--- config.mk ---
export PLATFORM = ihp-sg13g2
export DESIGN_NAME = hist_eq_ctrl
export DESIGN_NICKNAME = d
export VERILOG_FILES = /design/src/rtl/eq_pkg.sv /design/src/rtl/hist_eq_ctrl_hist_bank.sv /design/src/rtl/hist_eq_ctrl.sv
export SDC_FILE = /design/constraint.sdc
export NUM_CORES = 1
export LEC_CHECK = 0
export ABC_CLOCK_PERIOD_IN_PS = 9500
export BUFFER_PORTS_ARGS = -buffer_cell sg13g2_buf_2
export CAP_MARGIN = 25
export CORE_MARGIN = 22
export CORE_UTILIZATION = 60
export CTS_CLUSTER_SIZE = 7
export DETAILED_ROUTE_END_ITERATION = 10
export GPL_TIMING_DRIVEN = 0
export PLACE_DENSITY_LB_ADDON = 0.25
export SKIP_CTS_REPAIR_TIMING = 1
export SLEW_MARGIN = 20
export SYNTH_ARGS = -nofsm -noshare
export SYNTH_HDL_FRONTEND = slang
export SYNTH_SLANG_ARGS = --single-unit
export TNS_END_PERCENT = 5
--- constraint.sdc ---
create_clock -name clk -period 9.5 [get_ports clk]
set_clock_uncertainty 0.15 [all_clocks]
set_input_delay 1.9 -clock clk [delete_from_list [all_inputs] [get_ports clk]]
set_output_delay 1.9 -clock clk [all_outputs]
set_load 0.05 [all_outputs]
--- src/rtl/eq_pkg.sv ---
// Shared definitions for the histogram-equalization sequencer.
// Contents:
//   DEF_PIX_W, DEF_IMG_W_LOG2 : default pixel width and log2 of the image side
//   DEF_L, DEF_BIN_W          : derived level count and histogram/CDF width
//   state_t                   : sequencer states
//   map_level()               : CDF-to-output-level mapping (truncating, no cdf_min term)
// Optional feature macro used by the design files: HIST_READBACK_EN
package eq_pkg;

  localparam int DEF_PIX_W      = 3;
  localparam int DEF_IMG_W_LOG2 = 8;
  localparam int DEF_L          = 1 << DEF_PIX_W;
  localparam int DEF_BIN_W      = 2 * DEF_IMG_W_LOG2 + 1;

  typedef enum logic [2:0] {
    IDLE,
    CLEAR,
    COUNT,
    CDF,
    MAP,
    DONE
  } state_t;

  // new = (cdf * (L-1)) >> (2*IMG_W_LOG2). The result never exceeds L-1
  // because cdf is at most N = 2^(2*IMG_W_LOG2). The caller narrows the
  // 32-bit result to its pixel width.
  function automatic logic [31:0] map_level(input logic [31:0] cdf,
                                            input int pixW,
                                            input int imgLog2);
    logic [31:0] prod;
    prod = cdf * ((32'd1 << pixW) - 32'd1);
    return prod >> (2 * imgLog2);
  endfunction

endpackage

--- src/rtl/hist_eq_ctrl_hist_bank.sv ---
// hist_bank: L histogram bins with synchronous clear, increment-by-index
// and an indexed combinational read.
// Ports:
//   clk, rst        : clock, asynchronous active-high reset (bins -> 0)
//   clr_i           : zero every bin on the next edge
//   inc_i/inc_idx_i : add one to bin inc_idx_i on the next edge
//   rd_idx_i        : read index, rd_data_o = bin[rd_idx_i]
//   rb_idx_i        : second read index for display readback (HIST_READBACK_EN)
//   rb_data_o       : bin[rb_idx_i] (HIST_READBACK_EN)
// Macro: HIST_READBACK_EN adds the second read port.
module hist_bank
  import eq_pkg::*;
#(
  parameter int PIX_W = DEF_PIX_W,
  parameter int BIN_W = DEF_BIN_W
) (
  input  logic             clk,
  input  logic             rst,
  input  logic             clr_i,
  input  logic             inc_i,
  input  logic [PIX_W-1:0] inc_idx_i,
  input  logic [PIX_W-1:0] rd_idx_i,
  output logic [BIN_W-1:0] rd_data_o
`ifdef HIST_READBACK_EN
  ,
  input  logic [PIX_W-1:0] rb_idx_i,
  output logic [BIN_W-1:0] rb_data_o
`endif
);

  localparam int L = 1 << PIX_W;

  logic [BIN_W-1:0] bins_q [L];

  // Clear has priority over increment; the sequencer never asserts both.
  always_ff @(posedge clk or posedge rst) begin
    if (rst) begin
      for (int i = 0; i < L; i++) bins_q[i] <= '0;
    end else if (clr_i) begin
      for (int i = 0; i < L; i++) bins_q[i] <= '0;
    end else if (inc_i) begin
      bins_q[inc_idx_i] <= bins_q[inc_idx_i] + BIN_W'(1);
    end
  end

  assign rd_data_o = bins_q[rd_idx_i];

`ifdef HIST_READBACK_EN
  assign rb_data_o = bins_q[rb_idx_i];
`endif

endmodule

--- src/rtl/hist_eq_ctrl.sv ---
// hist_eq_ctrl: sequencer for histogram equalization of a square image.
// A start request runs CLEAR -> COUNT (histogram pass) -> CDF -> MAP
// (remap pass writing the destination image) -> DONE.
// Ports:
//   clk, rst          : clock, asynchronous active-high reset
//   start_i           : one-cycle run request, only honoured in IDLE
//   busy_o            : high from CLEAR through the end of MAP
//   done_o            : one-cycle pulse when the destination image is complete
//   src_addr_o        : source read address (row-major)
//   src_rd_en_o       : source read strobe
//   src_data_i        : source pixel, valid one cycle after src_rd_en_o
//   dst_addr_o        : destination write address
//   dst_we_o          : destination write enable
//   dst_data_o        : equalized pixel
//   hist_rd_idx_i     : histogram readback index (HIST_READBACK_EN)
//   hist_rd_data_o    : histogram bin value (HIST_READBACK_EN)
// Macro: HIST_READBACK_EN adds the histogram readback ports.
module hist_eq_ctrl
  import eq_pkg::*;
#(
  parameter int IMG_W_LOG2 = DEF_IMG_W_LOG2,
  parameter int PIX_W      = DEF_PIX_W
) (
  input  logic                    clk,
  input  logic                    rst,
  input  logic                    start_i,
  output logic                    busy_o,
  output logic                    done_o,
  output logic [2*IMG_W_LOG2-1:0] src_addr_o,
  output logic                    src_rd_en_o,
  input  logic [PIX_W-1:0]        src_data_i,
  output logic [2*IMG_W_LOG2-1:0] dst_addr_o,
  output logic                    dst_we_o,
  output logic [PIX_W-1:0]        dst_data_o
`ifdef HIST_READBACK_EN
  ,
  input  logic [PIX_W-1:0]        hist_rd_idx_i,
  output logic [2*IMG_W_LOG2:0]   hist_rd_data_o
`endif
);

  localparam int AW    = 2 * IMG_W_LOG2;
  localparam int L     = 1 << PIX_W;
  localparam int BIN_W = AW + 1;
  localparam int N     = 1 << AW;

  localparam logic [AW:0]      CNT_LAST = (AW + 1)'(N);
  localparam logic [PIX_W-1:0] BIN_LAST = PIX_W'(L - 1);

  state_t state_q, state_d;

  logic [AW:0]        cnt_q;
  logic [AW-1:0]      addrDly_q;
  logic               valid_q;
  logic [PIX_W-1:0]   binIdx_q;
  logic [BIN_W-1:0]   cdf_q [L];

  logic               rdEn;
  logic [BIN_W-1:0]   histRd;
  logic [BIN_W-1:0]   cdfPrev;
  logic [BIN_W-1:0]   cdfSum;
  logic [PIX_W-1:0]   mapped;

  // State register.
  always_ff @(posedge clk or posedge rst) begin
    if (rst) state_q <= IDLE;
    else     state_q <= state_d;
  end

  // Next-state logic. Both passes end on the drain cycle (cnt_q == N),
  // which exists only to consume the read issued for address N-1.
  always_comb begin
    state_d = state_q;
    unique case (state_q)
      IDLE:  if (start_i) state_d = CLEAR;
      CLEAR: state_d = COUNT;
      COUNT: if (cnt_q == CNT_LAST) state_d = CDF;
      CDF:   if (binIdx_q == BIN_LAST) state_d = MAP;
      MAP:   if (cnt_q == CNT_LAST) state_d = DONE;
      DONE:  state_d = IDLE;
      default: state_d = IDLE;
    endcase
  end

  // The extra counter bit marks the drain cycle, so reads stop at N-1 and
  // the low bits are already back at 0 for the next pass.
  assign rdEn = ((state_q == COUNT) || (state_q == MAP)) && !cnt_q[AW];

  // Pass counter, read-valid pipeline and CDF bin counter.
  always_ff @(posedge clk or posedge rst) begin
    if (rst) begin
      cnt_q     <= '0;
      addrDly_q <= '0;
      valid_q   <= 1'b0;
      binIdx_q  <= '0;
    end else begin
      if ((state_q == COUNT) || (state_q == MAP)) begin
        cnt_q <= (cnt_q == CNT_LAST) ? '0 : cnt_q + (AW + 1)'(1);
      end else begin
        cnt_q <= '0;
      end
      valid_q <= rdEn;
      if (rdEn) addrDly_q <= cnt_q[AW-1:0];
      if (state_q == CDF) binIdx_q <= binIdx_q + PIX_W'(1);
      else                binIdx_q <= '0;
    end
  end

  hist_bank #(
    .PIX_W (PIX_W),
    .BIN_W (BIN_W)
  ) u_hist_bank (
    .clk       (clk),
    .rst       (rst),
    .clr_i     (state_q == CLEAR),
    .inc_i     ((state_q == COUNT) && valid_q),
    .inc_idx_i (src_data_i),
    .rd_idx_i  (binIdx_q),
    .rd_data_o (histRd)
`ifdef HIST_READBACK_EN
    ,
    .rb_idx_i  (hist_rd_idx_i),
    .rb_data_o (hist_rd_data_o)
`endif
  );

  // Running sum for the bin currently being accumulated.
  always_comb begin
    cdfPrev = '0;
    if (binIdx_q != '0) cdfPrev = cdf_q[binIdx_q - PIX_W'(1)];
    cdfSum = cdfPrev + histRd;
  end

  // CDF registers hold their values after DONE until the next CLEAR.
  always_ff @(posedge clk or posedge rst) begin
    if (rst) begin
      for (int i = 0; i < L; i++) cdf_q[i] <= '0;
    end else if (state_q == CLEAR) begin
      for (int i = 0; i < L; i++) cdf_q[i] <= '0;
    end else if (state_q == CDF) begin
      cdf_q[binIdx_q] <= cdfSum;
    end
  end

  assign mapped = PIX_W'(map_level(32'(cdf_q[src_data_i]), PIX_W, IMG_W_LOG2));

  // Outputs decode from state so reset forces them to zero immediately.
  assign busy_o      = (state_q == CLEAR) || (state_q == COUNT) ||
                       (state_q == CDF)   || (state_q == MAP);
  assign done_o      = (state_q == DONE);
  assign src_rd_en_o = rdEn;
  assign src_addr_o  = rdEn ? cnt_q[AW-1:0] : '0;
  assign dst_we_o    = (state_q == MAP) && valid_q;
  assign dst_addr_o  = dst_we_o ? addrDly_q : '0;
  assign dst_data_o  = dst_we_o ? mapped : '0;

endmodule

Word level (Yosys, flattened, before mapping)
Index checks and enable logic that the tools add are counted.

Equal/unequal tests: 11. Add/sub/neg operators: 5. Reductions and logical operators: 15. Bitwise operators: 3. Multiply operators: 1. Mux-type cells: 34. Order comparisons: 5.

Operators by type and width (number): 2-to-1 mux 136 bit (4); bitwise mux 136 bit (2); 2-to-1 mux 17 bit (13); binary-select mux 17 bit (select 3 bit) (4); demux 17 bit (select 3 bit) (2); adder 17 x 1 -> 17 bit (second input constant) (2); 2-to-1 mux 16 bit (2); multiplier 17 x 3 -> 19 bit (second input constant) (1); 2-to-1 mux 3 bit (6); adder 17 bit (1); equality test 17 bit (second input constant) (1); case mux 3 bit (5 select lines) (1); greater-or-equal comparator 4 bit (second input constant) (3); NOT 3 -> 4 bit (3); equality test 3 bit (second input constant) (3); < comparator 4 x 1 -> 1 bit (second input constant) (2); equality test 3 x 2 -> 1 bit (second input constant) (2); logical AND 1 bit (5); logical OR 1 bit (4); inequality test 2 x 1 -> 1 bit (second input constant) (2); inequality test 2 bit (second input constant) (2); AND reduction 4 bit (1); nonzero test 2 bit (2); adder 3 x 1 -> 3 bit (second input constant) (1); 5 further kinds (5).

Output and inout port bits: 39. Input port bits: 6. Logic and storage cells: 95. Register bits after elaboration: 312.

Depth between registers and ports, before layout
Gate-level depths: netlist of run 1.

Depth in word-level cells: 10. Mapped depth: 18. Gate-level depth less buffers: 12.

Modules after synthesis
A second synthesis of run 1 with hierarchy kept.

Cells, all modules: 2214. Area, all modules: 36063.1 µm².

Modules (own cells, without submodules): hist_eq_ctrl (area each 20525.2 µm², seq. area each 8622.0 µm², cells each 1308, times used 1); hist_bank (area each 15537.8 µm², seq. area each 6662.5 µm², cells each 906, times used 1).

Worst setup path before layout of run 1
No wires, ideal clock.

Kind: in2out. From: input src_data_i[0]. To: output dst_data_o[1]. Slack: 3.447 ns. Stages: 15. Required time: 7.450 ns. Arrival time: 4.003 ns. Path buffers: 4. Path through: buf_8 -> buf_16 -> buf_8 -> mux4_1 -> mux2_1 -> buf_4 -> nor4_1 -> nor3_2 -> nor4_1 -> nor3_1 -> a221oi_1 -> o21ai_1 -> a21oi_2 -> a21oi_1 -> a221oi_1.

Cells in the longest elaborated chain, start to end: 6.

Ends and longest elaborated chain: start, declared (RTL line hist_eq_ctrl.sv:31) `input logic [PIX_W-1:0] src_data_i,`; NOT 3 -> 4 bit (implied by the code) (RTL line hist_eq_ctrl.sv:145) `assign mapped = PIX_W'(map_level(32'(cdf_q[src_data_i]), PIX_W, IMG_W_LOG2));`; binary-select mux 17 bit (select 3 bit) (RTL line hist_eq_ctrl.sv:145); 2-to-1 mux 17 bit (implied by the code) (2 in series) (RTL line hist_eq_ctrl.sv:145); multiplier 17 x 3 -> 19 bit (RTL line eq_pkg.sv:31) `prod = cdf * ((32'd1 << pixW) - 32'd1);`; 2-to-1 mux 3 bit (RTL line hist_eq_ctrl.sv:155) `assign dst_data_o = dst_we_o ? mapped : '0;`; end, declared (RTL line hist_eq_ctrl.sv:34) `output logic [PIX_W-1:0] dst_data_o`.

No other way between the ends. The select of a mux whose other input is x is not followed.

Worst setup path after layout of run 1
From: input src_data_i[0]. To: output dst_data_o[2].

Same word-level chain as after synthesis.

==> results.sh, run 1 <==
export IMPL_synth_xor_area_share_pct=2.17
export IMPL_outcome="complete, no violations"
export IMPL_fp_dieW_um=285
export IMPL_wl_per_cell_um=45.2
export IMPL_yosysWarnings=1
export IMPL_timing_hold_violations_final=0
export IMPL_worst_slew_pin_slew_ns=0.521
export IMPL_syn_avg_cell_area_um2=17.2
export IMPL_antenna_found_initial=0
export IMPL_cp_slowest_stage_delay_ns=0.36
export IMPL_initial_utilization_pct=60.7
export IMPL_rows=63
export IMPL_clockBufferDepth=3
export IMPL_fin_crit_sh_pct=85.5
export IMPL_synthMuxAreaShare_pct=13.6
export IMPL_synth_nets=2025
export IMPL_final_common_cell="buf_1"
export IMPL_whs_path_depth=2
export IMPL_synthCells=2019
export IMPL_stdcell_count=2322
export IMPL_grt_pass1_wl_mm=148
export IMPL_synth_yosys_seq_area_share_pct=44.0
export IMPL_ant_nets=0
export IMPL_vias_per_cell=8.12
export IMPL_tns_ns=0
export IMPL_drv_fanout=0
export IMPL_place_gp_congestion=0.564
export IMPL_p_leak_nw=1410
export IMPL_reg2reg_from="binIdx_q[1]"
export IMPL_power_density_mw_per_mm2=129
export IMPL_crit_top_cell="buf_1"
export IMPL_setup_viol=0
export IMPL_synth_cell_types=40
export IMPL_clk_pin_slew_ns=0.03
export IMPL_drive_gt1_share_pct=9.73
export IMPL_cts_tree="built"
export IMPL_period_needed_ns=8.12
export IMPL_worst_path_buf_inv=14
export IMPL_min_from="cdf_q[1]"
export IMPL_path_delay_family="buffers and inverters"
export IMPL_reg2reg_depth=22
export IMPL_drv_cap=0
export IMPL_r2r_end="cdf_q[119]"
export IMPL_required_ns=7.45
export IMPL_grt_max_degree=9
export IMPL_ff2ff_setup_slack_ns=4.52
export IMPL_drt_pass1_iterations=5
export IMPL_syn2layout_area_growth_pct=12.3
export IMPL_overflow=0
export IMPL_synth_compound_area_share_pct=14.5
export IMPL_dpl_hpwl_mm=81.0
export IMPL_drt_drc_violations_left=0
export IMPL_cp_arrival_ns=6.07
export IMPL_ys_seq_elements=312
export IMPL_cts_buffers=54
export IMPL_cts_root_buffer="buf_8"
export IMPL_cts_htree_levels=3
export IMPL_synth_simple_area_share_pct=16.8
export IMPL_synth_comb_area_leader="simple AND/OR/NAND/NOR gates"
export IMPL_drt_iter0_drc=1926
export IMPL_grt_setup_unrepaired="no"
export IMPL_grt_pass1_vias=17600
export IMPL_place_inst=2264
export IMPL_ios=45
export IMPL_layout_common_cells="buf_1 (360), o21ai_1 (327), dfrbpq_1 (312), nand3_1 (291), mux2_1 (119)"
export IMPL_syn_area_mm2=0.0347
export IMPL_dieHeight_um=285
export IMPL_cp_start_kind="primary input"
export IMPL_placedInstanceArea_mm2=0.0366
export IMPL_post_place_ws_ns=1.53
export IMPL_diodes=0
export IMPL_worstSetupEndpointType="output port"
export IMPL_wirelength_mm=105
export IMPL_finalWorstSetupSlack_ns=1.38
export IMPL_min_delay_worst_endpoint="cdf_q[1]"
export IMPL_slew_headroom_pct=79.2
export IMPL_ir_drop_mv=3.81
export IMPL_hp_class="reg2reg"
export IMPL_crit_type="in2out"
export IMPL_core_mm2=0.0573
export IMPL_cp_max_fo=8
export IMPL_fmax_ghz=0.123
export IMPL_die_area_mm2=0.0810
export IMPL_cts_sinks=312
export IMPL_final_nets=2326
export IMPL_taps=0
export IMPL_cp_cell_sequence="buf_8, buf_1, buf_16, buf_1, buf_8, buf_1, buf_4, buf_1, buf_2, buf_1, buf_2, buf_1, mux2_1, a21oi_1, inv_1, xnor2_1, and3_1, o21ai_1, o21ai_1, buf_2"
export IMPL_clk_insertion_delay_late_ns=0.33
export IMPL_vias=18900
export IMPL_maxSlewViolCount=0
export IMPL_fin_area_mm2=0.0390
export IMPL_slowest_stage="buf_1"
export IMPL_synthFlopType="dfrbpq_1"
export IMPL_grtUsageTotal_pct=16.5
export IMPL_numPortBuffers=41
==> layer usage <==
metal   track usage, %  vias up  routed length [um]
Metal2            36.0     8949               41700
Metal4            3.05      140               13300
Metal3            27.5     1611               48000
Metal5           0.739        -                2000
Metal1               -     8162                   -
==> worst reg2reg max path: stages, from the launching register on <==
cell and delay (ns):
dfrbpq_1 0.23, buf_16 0.10, buf_1 0.33, buf_16 0.17, buf_1 0.25, buf_8 0.16, buf_1 0.30, buf_8 0.17
buf_8 0.08, buf_1 0.31, buf_4 0.22, buf_1 0.33, buf_8 0.18, buf_1 0.31, buf_2 0.20, buf_1 0.22
nor2_1 0.11, nand2_1 0.05, buf_1 0.19, buf_1 0.24, buf_1 0.34, nand3_1 0.15, o21ai_1 0.06
==> registers in the layout (all words and copies together), names as in the netlist <==
| register | count |
|---|---|
| state_q | 3 |
| addrDly_q | 16 |
| valid_q | 1 |
| cnt_q | 17 |
| u_hist_bank.bins_q | 136 |
| cdf_q | 136 |
| binIdx_q | 3 |
==> synthesized netlist by cell type (all sizes together) (13+ instances only) <==
cell type | number | share of area, %
a21o | 34 | 1.2
a21oi | 77 | 2.1
a221oi | 27 | 1.1
a22oi | 48 | 1.5
and2 | 58 | 1.5
and3 | 18 | 0.66
buf | 259 | 8.3
dfrbpq | 312 | 44
inv | 38 | 0.67
mux2 | 119 | 6.2
mux4 | 67 | 7.3
nand2 | 90 | 1.9
nand2b | 22 | 0.59
nand3 | 291 | 7.6
nor2 | 100 | 2.1
nor2b | 20 | 0.55
nor3 | 20 | 0.58
o21ai | 327 | 8.5
or2 | 13 | 0.34
xnor2 | 34 | 1.4
xor2 | 18 | 0.75
==> worst max path at each step <==
stage               depth (start not counted)           from                       to  slack (ns)
global route                               20  src_data_i[0]            dst_data_o[2]        1.25
detailed placement                         20  src_data_i[0]            dst_data_o[2]        1.53
global placement                            2            rst  u_hist_bank.bins_q[104]       -0.01
finish                                     20  src_data_i[0]            dst_data_o[2]        1.38
floorplan                                   1            rst             addrDly_q[0]        1.98
CTS                                        20  src_data_i[0]            dst_data_o[2]        1.48
==> metrics by stage <==
stage                     power [mW]  hold WS, ns  util, %
after detailed placement        3.75        0.130     63.9
after global placement          3.67        0.126     61.3
after floorplan                 3.32        0.116        -
after global routing            5.15        0.147     68.1
after CTS                       4.96        0.137     68.1
final                           5.04        0.140     68.1
==> cell families (layout without fill, tap and decap cells) <==
group                  Yosys count  after routing
AND/OR/NAND/NOR                659            659
XOR/XNOR                        52             52
multiplexers                   186            186
buffers and inverters          297            600
AO/OA/AOI/OAI                  513            513
flip-flops                     312            312
==> power breakdown <==
group	switching [mW]	internal [mW]	total, mW
Combinational	0.877	0.659	1.54
Clock	0.419	0.806	1.23
Sequential	0.135	2.14	2.28
Total	1.43	3.61	5.04
==> final cells by class <==
class,count,area (um^2)
clock buffer,58,2410
buffer,259,2890
inverter,38,234
sequential,312,15300
fill,2651,18300
timing repair buffer,245,1850
multi-input combinational,1410,16300
(Power assumes the default switching activity.)
==> run 2, diff against run 1 <==
--- a/config.mk
+++ b/config.mk
@@ -8,8 +8,9 @@
 export ABC_CLOCK_PERIOD_IN_PS = 9500
 export BUFFER_PORTS_ARGS = -buffer_cell sg13g2_buf_2
 export CAP_MARGIN = 25
+export CORE_ASPECT_RATIO = 1.4
 export CORE_MARGIN = 22
-export CORE_UTILIZATION = 60
+export CORE_UTILIZATION = 45
 export CTS_CLUSTER_SIZE = 7
 export DETAILED_ROUTE_END_ITERATION = 10
 export GPL_TIMING_DRIVEN = 0
==> run 2 against run 1 <==
Effect of this change: final cell count up 0.13%; register-to-register slack worse by 0.80 ns; count of clock-buffer cells in the layout unchanged; die area up 28%; power up 1.6%; final area up 0.56%; sequential power about the same; setup slack worse by 0.11 ns; sequential share of layout area down 0.22 points; via count down 2.1%; non-clock buffer count up 3; critical path type unchanged; critical endpoint is now dst_data_o[1]; largest cell class unchanged; largest power group unchanged; highest routed layer unchanged.
==> results.sh, run 2 (synthesis results as in run 1) <==
export IMPL_grt_pass1_vias=17300
export IMPL_grt_setup_unrepaired="no"
export IMPL_nFillCells=4232
export IMPL_wl_metal3_mm=41.0
export IMPL_wl_per_cell_um=45.0
export IMPL_cts_tree="built"
export IMPL_startpoint="src_data_i[2]"
export IMPL_outcome="complete, no violations"
export IMPL_ff2ff_setup_slack_ns=3.72
export IMPL_grtUsageTotal_pct=13.1
export IMPL_maxSlewViolCount=0
export IMPL_worstSetupEndpointType="output port"
export IMPL_clockBufferDepth=3
export IMPL_place_gp_congestion=0.522
export IMPL_required_ns=7.45
export IMPL_hp_class="reg2reg"
export IMPL_p_leak_nw=2580
export IMPL_wl_metal2_mm=48.9
export IMPL_worst_slew_pin_slew_ns=0.646
export IMPL_layout_common_cells="buf_1 (363), o21ai_1 (327), dfrbpq_1 (312), nand3_1 (291), mux2_1 (119)"
export IMPL_clk_insertion_delay_late_ns=0.29
export IMPL_cp_max_fo=8
export IMPL_drv_fanout=0
export IMPL_grt_pass1_wl_mm=148
export IMPL_drt_iter0_drc=1947
export IMPL_die_area_mm2=0.104
export IMPL_timing_hold_violations_final=0
export IMPL_vias=18500
export IMPL_cts_root_buffer="buf_16"
export IMPL_largestRegisters="cdf_q: 136 flops, u_hist_bank.bins_q: 136 flops, cnt_q: 17 flops"
export IMPL_ir_drop_mv=1.94
export IMPL_ios=45
export IMPL_slew_headroom_pct=74.3
export IMPL_cts_sinks=312
export IMPL_overflow=0
export IMPL_crit_type="in2out"
export IMPL_wl_metal4_mm=14.2
export IMPL_fmax_ghz=0.121
export IMPL_taps=0
export IMPL_core_mm2=0.0763
export IMPL_setup_viol=0
export IMPL_fp_dieW_um=279
export IMPL_wirelength_mm=105
export IMPL_reg2reg_from="binIdx_q[1]"
export IMPL_drt_drc_violations_left=0
export IMPL_final_common_cell="buf_1"
export IMPL_numPortBuffers=41
export IMPL_drv_cap=0
export IMPL_antenna_found_initial=0
export IMPL_drt_pass1_iterations=5
export IMPL_rows=86
export IMPL_min_from="cdf_q[1]"
export IMPL_diodes=0
export IMPL_fin_util_pct=51.4
export IMPL_drive_gt1_share_pct=9.72
export IMPL_vias_per_cell=7.94
export IMPL_cts_buffers=54
export IMPL_final_nets=2329
export IMPL_power_mw=5.12
export IMPL_cp_start_kind="primary input"
export IMPL_initial_utilization_pct=45.5
export IMPL_clk_pin_slew_ns=0.02
export IMPL_syn2layout_area_growth_pct=12.9
export IMPL_period_needed_ns=8.24
export IMPL_dpl_hpwl_mm=81.4
export IMPL_fin_crit_sh_pct=86.7
export IMPL_ant_nets=0
export IMPL_grt_max_degree=9
export IMPL_power_density_mw_per_mm2=131
export IMPL_cp_arrival_ns=6.19
export IMPL_dieHeight_um=373
export IMPL_cts_htree_levels=3
run 2: final cells by class:
class                           count  area [um^2]  share of cell area, %
Multi-Input combinational cell   1410        16300                   41.6
Timing Repair Buffer              248         1870                   4.78
Clock buffer                       58         2610                   6.65
Inverter                           38          234                  0.597
Buffer                            259         2890                   7.36
Sequential cell                   312        15300                   39.0
run 2: path summary, 6_finish.rpt:
check / endpoint / cells after the start
worst max-delay path: dst_data_o[1] / 22
worst min-delay path: cdf_q[1] / 2
worst max register to register: cdf_q[101] / 24
worst min register to register: cdf_q[1] / 2
max in group asynchronous: u_hist_bank.bins_q[123] / 7
min in group asynchronous: cdf_q[134] / 4
run 2: layer usage:
layer   share of wire, %  up-vias  global-route usage (%)
Metal4                14       61                    2.76
Metal2                47     8919                    33.3
Metal3                39     1326                    17.9
Metal5              0.64        -                   0.179
Metal1                 -     8166                       -
run 2: where the power goes:
group          internal [mW]  switching, mW  total, mW
logic                  0.664          0.865       1.53
clock network          0.879          0.434       1.32
registers               2.15          0.132       2.28
run 2: per-stage QoR:
step | hold WS (ns) | area [um^2] | worst slack, ns | cells | setup TNS (ns)
final | 0.142 | 39200 | 1.26 | 2325 | 0
after global routing | 0.159 | 39200 | 1.04 | 2325 | 0
after CTS | 0.140 | 39200 | 1.34 | 2325 | 0
after detailed placement | 0.131 | 36600 | 1.36 | 2267 | 0
after global placement | 0.127 | 35100 | -0.342 | 2060 | -38.19
after floorplan | 0.116 | 34700 | 1.98 | 2019 | 0
run 2: worst max-delay path, cell delays in order:
cell and delay [ns]:
buf_16 0.05, buf_1 0.22, buf_8 0.16, buf_1 0.40
buf_8 0.19, buf_1 0.33, buf_4 0.27, buf_1 0.38
buf_8 0.18, buf_1 0.28, buf_2 0.21, buf_1 0.27
a21o_1 0.18, buf_1 0.13, and2_1 0.14, and2_1 0.10
a22oi_1 0.06, o21ai_1 0.09, a21oi_2 0.13, a21o_1 0.14
a221oi_1 0.16, buf_2 0.19
==> run 3, diff against run 2 <==
--- a/config.mk
+++ b/config.mk
@@ -5,6 +5,7 @@
 export SDC_FILE = /design/constraint.sdc
 export NUM_CORES = 1
 export LEC_CHECK = 0
+export ABC_AREA = 1
 export ABC_CLOCK_PERIOD_IN_PS = 9500
 export BUFFER_PORTS_ARGS = -buffer_cell sg13g2_buf_2
 export CAP_MARGIN = 25
==> run 3 against run 2 <==
Effect of this change: hold slack lost 0.013 ns; non-clock buffer count shrank 136; global-route usage shrank 0.38 points; synthesized cell count grew 6.1%; sequential cell count is the same; via count shrank 5.0%; setup slack gained 0.75 ns; final cell count grew 3.1%; critical endpoint is now dst_data_o[2]; highest routed layer unchanged.
==> results.sh, run 3 <==
export IMPL_outcome="complete, no violations"
export IMPL_cp_start_kind="primary input"
export IMPL_grtUsageTotal_pct=12.7
export IMPL_period_needed_ns=7.49
export IMPL_synthMostInstantiatedCell="nand2_1"
export IMPL_antenna_found_initial=0
export IMPL_multi_input_area_mm2=0.0137
export IMPL_required_ns=7.45
export IMPL_ys_seq_elements=312
export IMPL_synth_cell_types=37
export IMPL_grt_max_degree=9
export IMPL_syn_avg_cell_area_um2=14.7
export IMPL_final_common_cell="nand2_1"
export IMPL_worstSetupEndpointType="output port"
export IMPL_fp_dieW_um=268
export IMPL_power_density_mw_per_mm2=93.2
export IMPL_overflow=0
export IMPL_cp_arrival_ns=5.44
export IMPL_grt_pass1_wl_mm=134
export IMPL_post_place_ws_ns=2.03
export IMPL_grt_setup_unrepaired="no"
export IMPL_taps=0
export IMPL_clockBufferDepth=3
export IMPL_syn2layout_area_growth_pct=13.1
export IMPL_hp_class="reg2reg"
export IMPL_fmax_ghz=0.134
export IMPL_wirelength_mm=93.7
export IMPL_ios=45
export IMPL_fin_util_pct=51.5
export IMPL_vias=17600
export IMPL_cp_max_fo=8
export IMPL_diodes=0
export IMPL_drt_drc_violations_left=0
export IMPL_clk_pin_slew_ns=0.02
export IMPL_wl_metal3_mm=37.2
export IMPL_seq_power_share_pct=56.1
export IMPL_seqCellArea_mm2=0.0153
export IMPL_drv_cap=0
export IMPL_slew_headroom_pct=76.4
export IMPL_power_net_switching_uw=560
export IMPL_maxSlewViolCount=0
export IMPL_ff2ff_setup_slack_ns=5.32
export IMPL_die_area_mm2=0.0956
export IMPL_initial_utilization_pct=45.6
export IMPL_dieHeight_um=357
export IMPL_dpl_hpwl_mm=72.0
export IMPL_core_mm2=0.0692
export IMPL_cp_slowest_stage_delay_ns=0.36
export IMPL_grt_pass1_vias=16500
export IMPL_reg2reg_depth=28
export IMPL_rows=82
export IMPL_hold_ws_ns=0.129
export IMPL_ir_drop_mv=5.64
export IMPL_fin_area_mm2=0.0357
export IMPL_power_frac_comb_pct=4.5
export IMPL_synthFlopType="dfrbpq_1"
export IMPL_cts_sinks=312
export IMPL_pwr_share_clk_pct=39.4
export IMPL_syn_area_mm2=0.0315
export IMPL_drive_gt1_share_pct=10.1
export IMPL_crit_top_cell="buf_1"
export IMPL_slowest_stage="buf_1"
export IMPL_cts_buffers=54
export IMPL_place_gp_congestion=0.519
export IMPL_worst_slew_pin_slew_ns=0.591
export IMPL_cts_htree_levels=3
export IMPL_yosysTopAreaCellShare_pct=48.5
export IMPL_internal_power_mw=2.76
export IMPL_largestRegisters="cdf_q: 136 flops, u_hist_bank.bins_q: 136 flops, cnt_q: 17 flops"
export IMPL_timing_hold_violations_final=0
export IMPL_worst_path_buf_inv=11
export IMPL_wl_metal2_mm=42.6
export IMPL_cts_root_buffer="buf_16"
export IMPL_swShare_pct=16.9
export IMPL_p_leak_nw=2300
export IMPL_cts_tree="built"
export IMPL_nFillCells=3944
export IMPL_numPortBuffers=43
export IMPL_setup_viol=0
export IMPL_synth_yosys_seq_area_share_pct=48.5
export IMPL_drv_fanout=0
export IMPL_whs_path_depth=1
export IMPL_clk_insertion_delay_late_ns=0.28
export IMPL_vias_per_cell=7.32
export IMPL_cp_depth=25
export IMPL_power_mw=3.32
export IMPL_yosys_top_cells_count="nand2_1 (489), dfrbpq_1 (312), o21ai_1 (311)"
export IMPL_drt_pass1_iterations=5
export IMPL_finalWorstSetupSlack_ns=2.01
export IMPL_layout_common_cells="nand2_1 (489), dfrbpq_1 (312), o21ai_1 (311), buf_1 (256), nor2_1 (131)"
export IMPL_placedInstanceArea_mm2=0.0330
export IMPL_path_delay_family="buffers and inverters"
export IMPL_final_nets=2402
export IMPL_synth_top_area_cell="dfrbpq_1"
export IMPL_wl_metal4_mm=13.7
export IMPL_fin_crit_sh_pct=78.8
export IMPL_ant_nets=0
export IMPL_wl_per_cell_um=39.1
export IMPL_drt_iter0_drc=1543
export IMPL_crit_type="in2out"
export IMPL_yosysWarnings=1
export IMPL_synthCells=2143
export IMPL_synth_nets=2149
export IMPL_synthTopCellsByArea="dfrbpq_1 (48%), nand2_1 (11%), o21ai_1 (8.9%)"
[run 3: changes by cell type after synthesis, sizes merged, moves of 44 or more]
cell and delta:
nand3 -199, nor2 +46, and2 -47, inv +90, nand2 +427, nor2b +44
mux4 -67, a22oi +81, mux2 -119, buf -86
[run 3: kinds of logic after synthesis]
logic type | Yosys count | share of synthesized area [%]
DFF | 312 | 48.5
AOI/OAI and AO/OA | 549 | 17.3
and+or+nand+nor | 933 | 24.2
buffers and inverters | 302 | 7.95
xor gates and xnor gates | 47 | 2.16
[run 3: final cells by class]
type / instances / share of cell area, %
repair buffers: 197 / 4.23
multi-input cells: 1529 / 38.6
flip-flops and latches: 312 / 42.9
clock buffers: 58 / 7.32
inverters: 128 / 2.09
plain buffers: 174 / 4.94
[run 3: stage by stage]
stage	std cells	TNS (ns)
after floorplan	2143	0
after global placement	2186	-8.95
after detailed placement	2340	0
after CTS	2398	0
after global routing	2398	0
final	2398	0
[run 3: final timing paths]
kind,from,to
hold / removal,cnt_q[0],cnt_q[0]
setup reg to reg,binIdx_q[0],cdf_q[67]
hold reg to reg,cnt_q[0],cnt_q[0]
min in group asynchronous,rst,u_hist_bank.bins_q[79]
max in group asynchronous,rst,cdf_q[24]
setup / recovery,src_data_i[1],dst_data_o[2]
[run 3: layer usage]
layer	up-vias	part of all wire (%)	GRT usage, %
Metal2	8275	45	31.7
Metal1	7983	-	-
Metal5	-	0.16	0.0107
Metal3	1278	40	17.8
Metal4	18	15	3.07
[run 3: worst reg2reg max path: cells and delay by family, from the launching register on]
family                 cells  stage delay [ns]
buffers and inverters     12             2.14
and+or+nand+nor           15             1.43
DFF                        1             0.18
AOI/OAI and AO/OA          1             0.15
[run 3: power groups by stage]
stage / registers [mW] / logic, mW / clock network (mW)
2_1_floorplan: 1.89 / 0.0926 / 0
3_3_place_gp: 1.91 / 0.131 / 0
3_5_place_dp: 1.87 / 0.147 / 0
4_1_cts: 1.86 / 0.148 / 1.30
5_1_grt: 1.87 / 0.163 / 1.35
6_report: 1.86 / 0.151 / 1.31
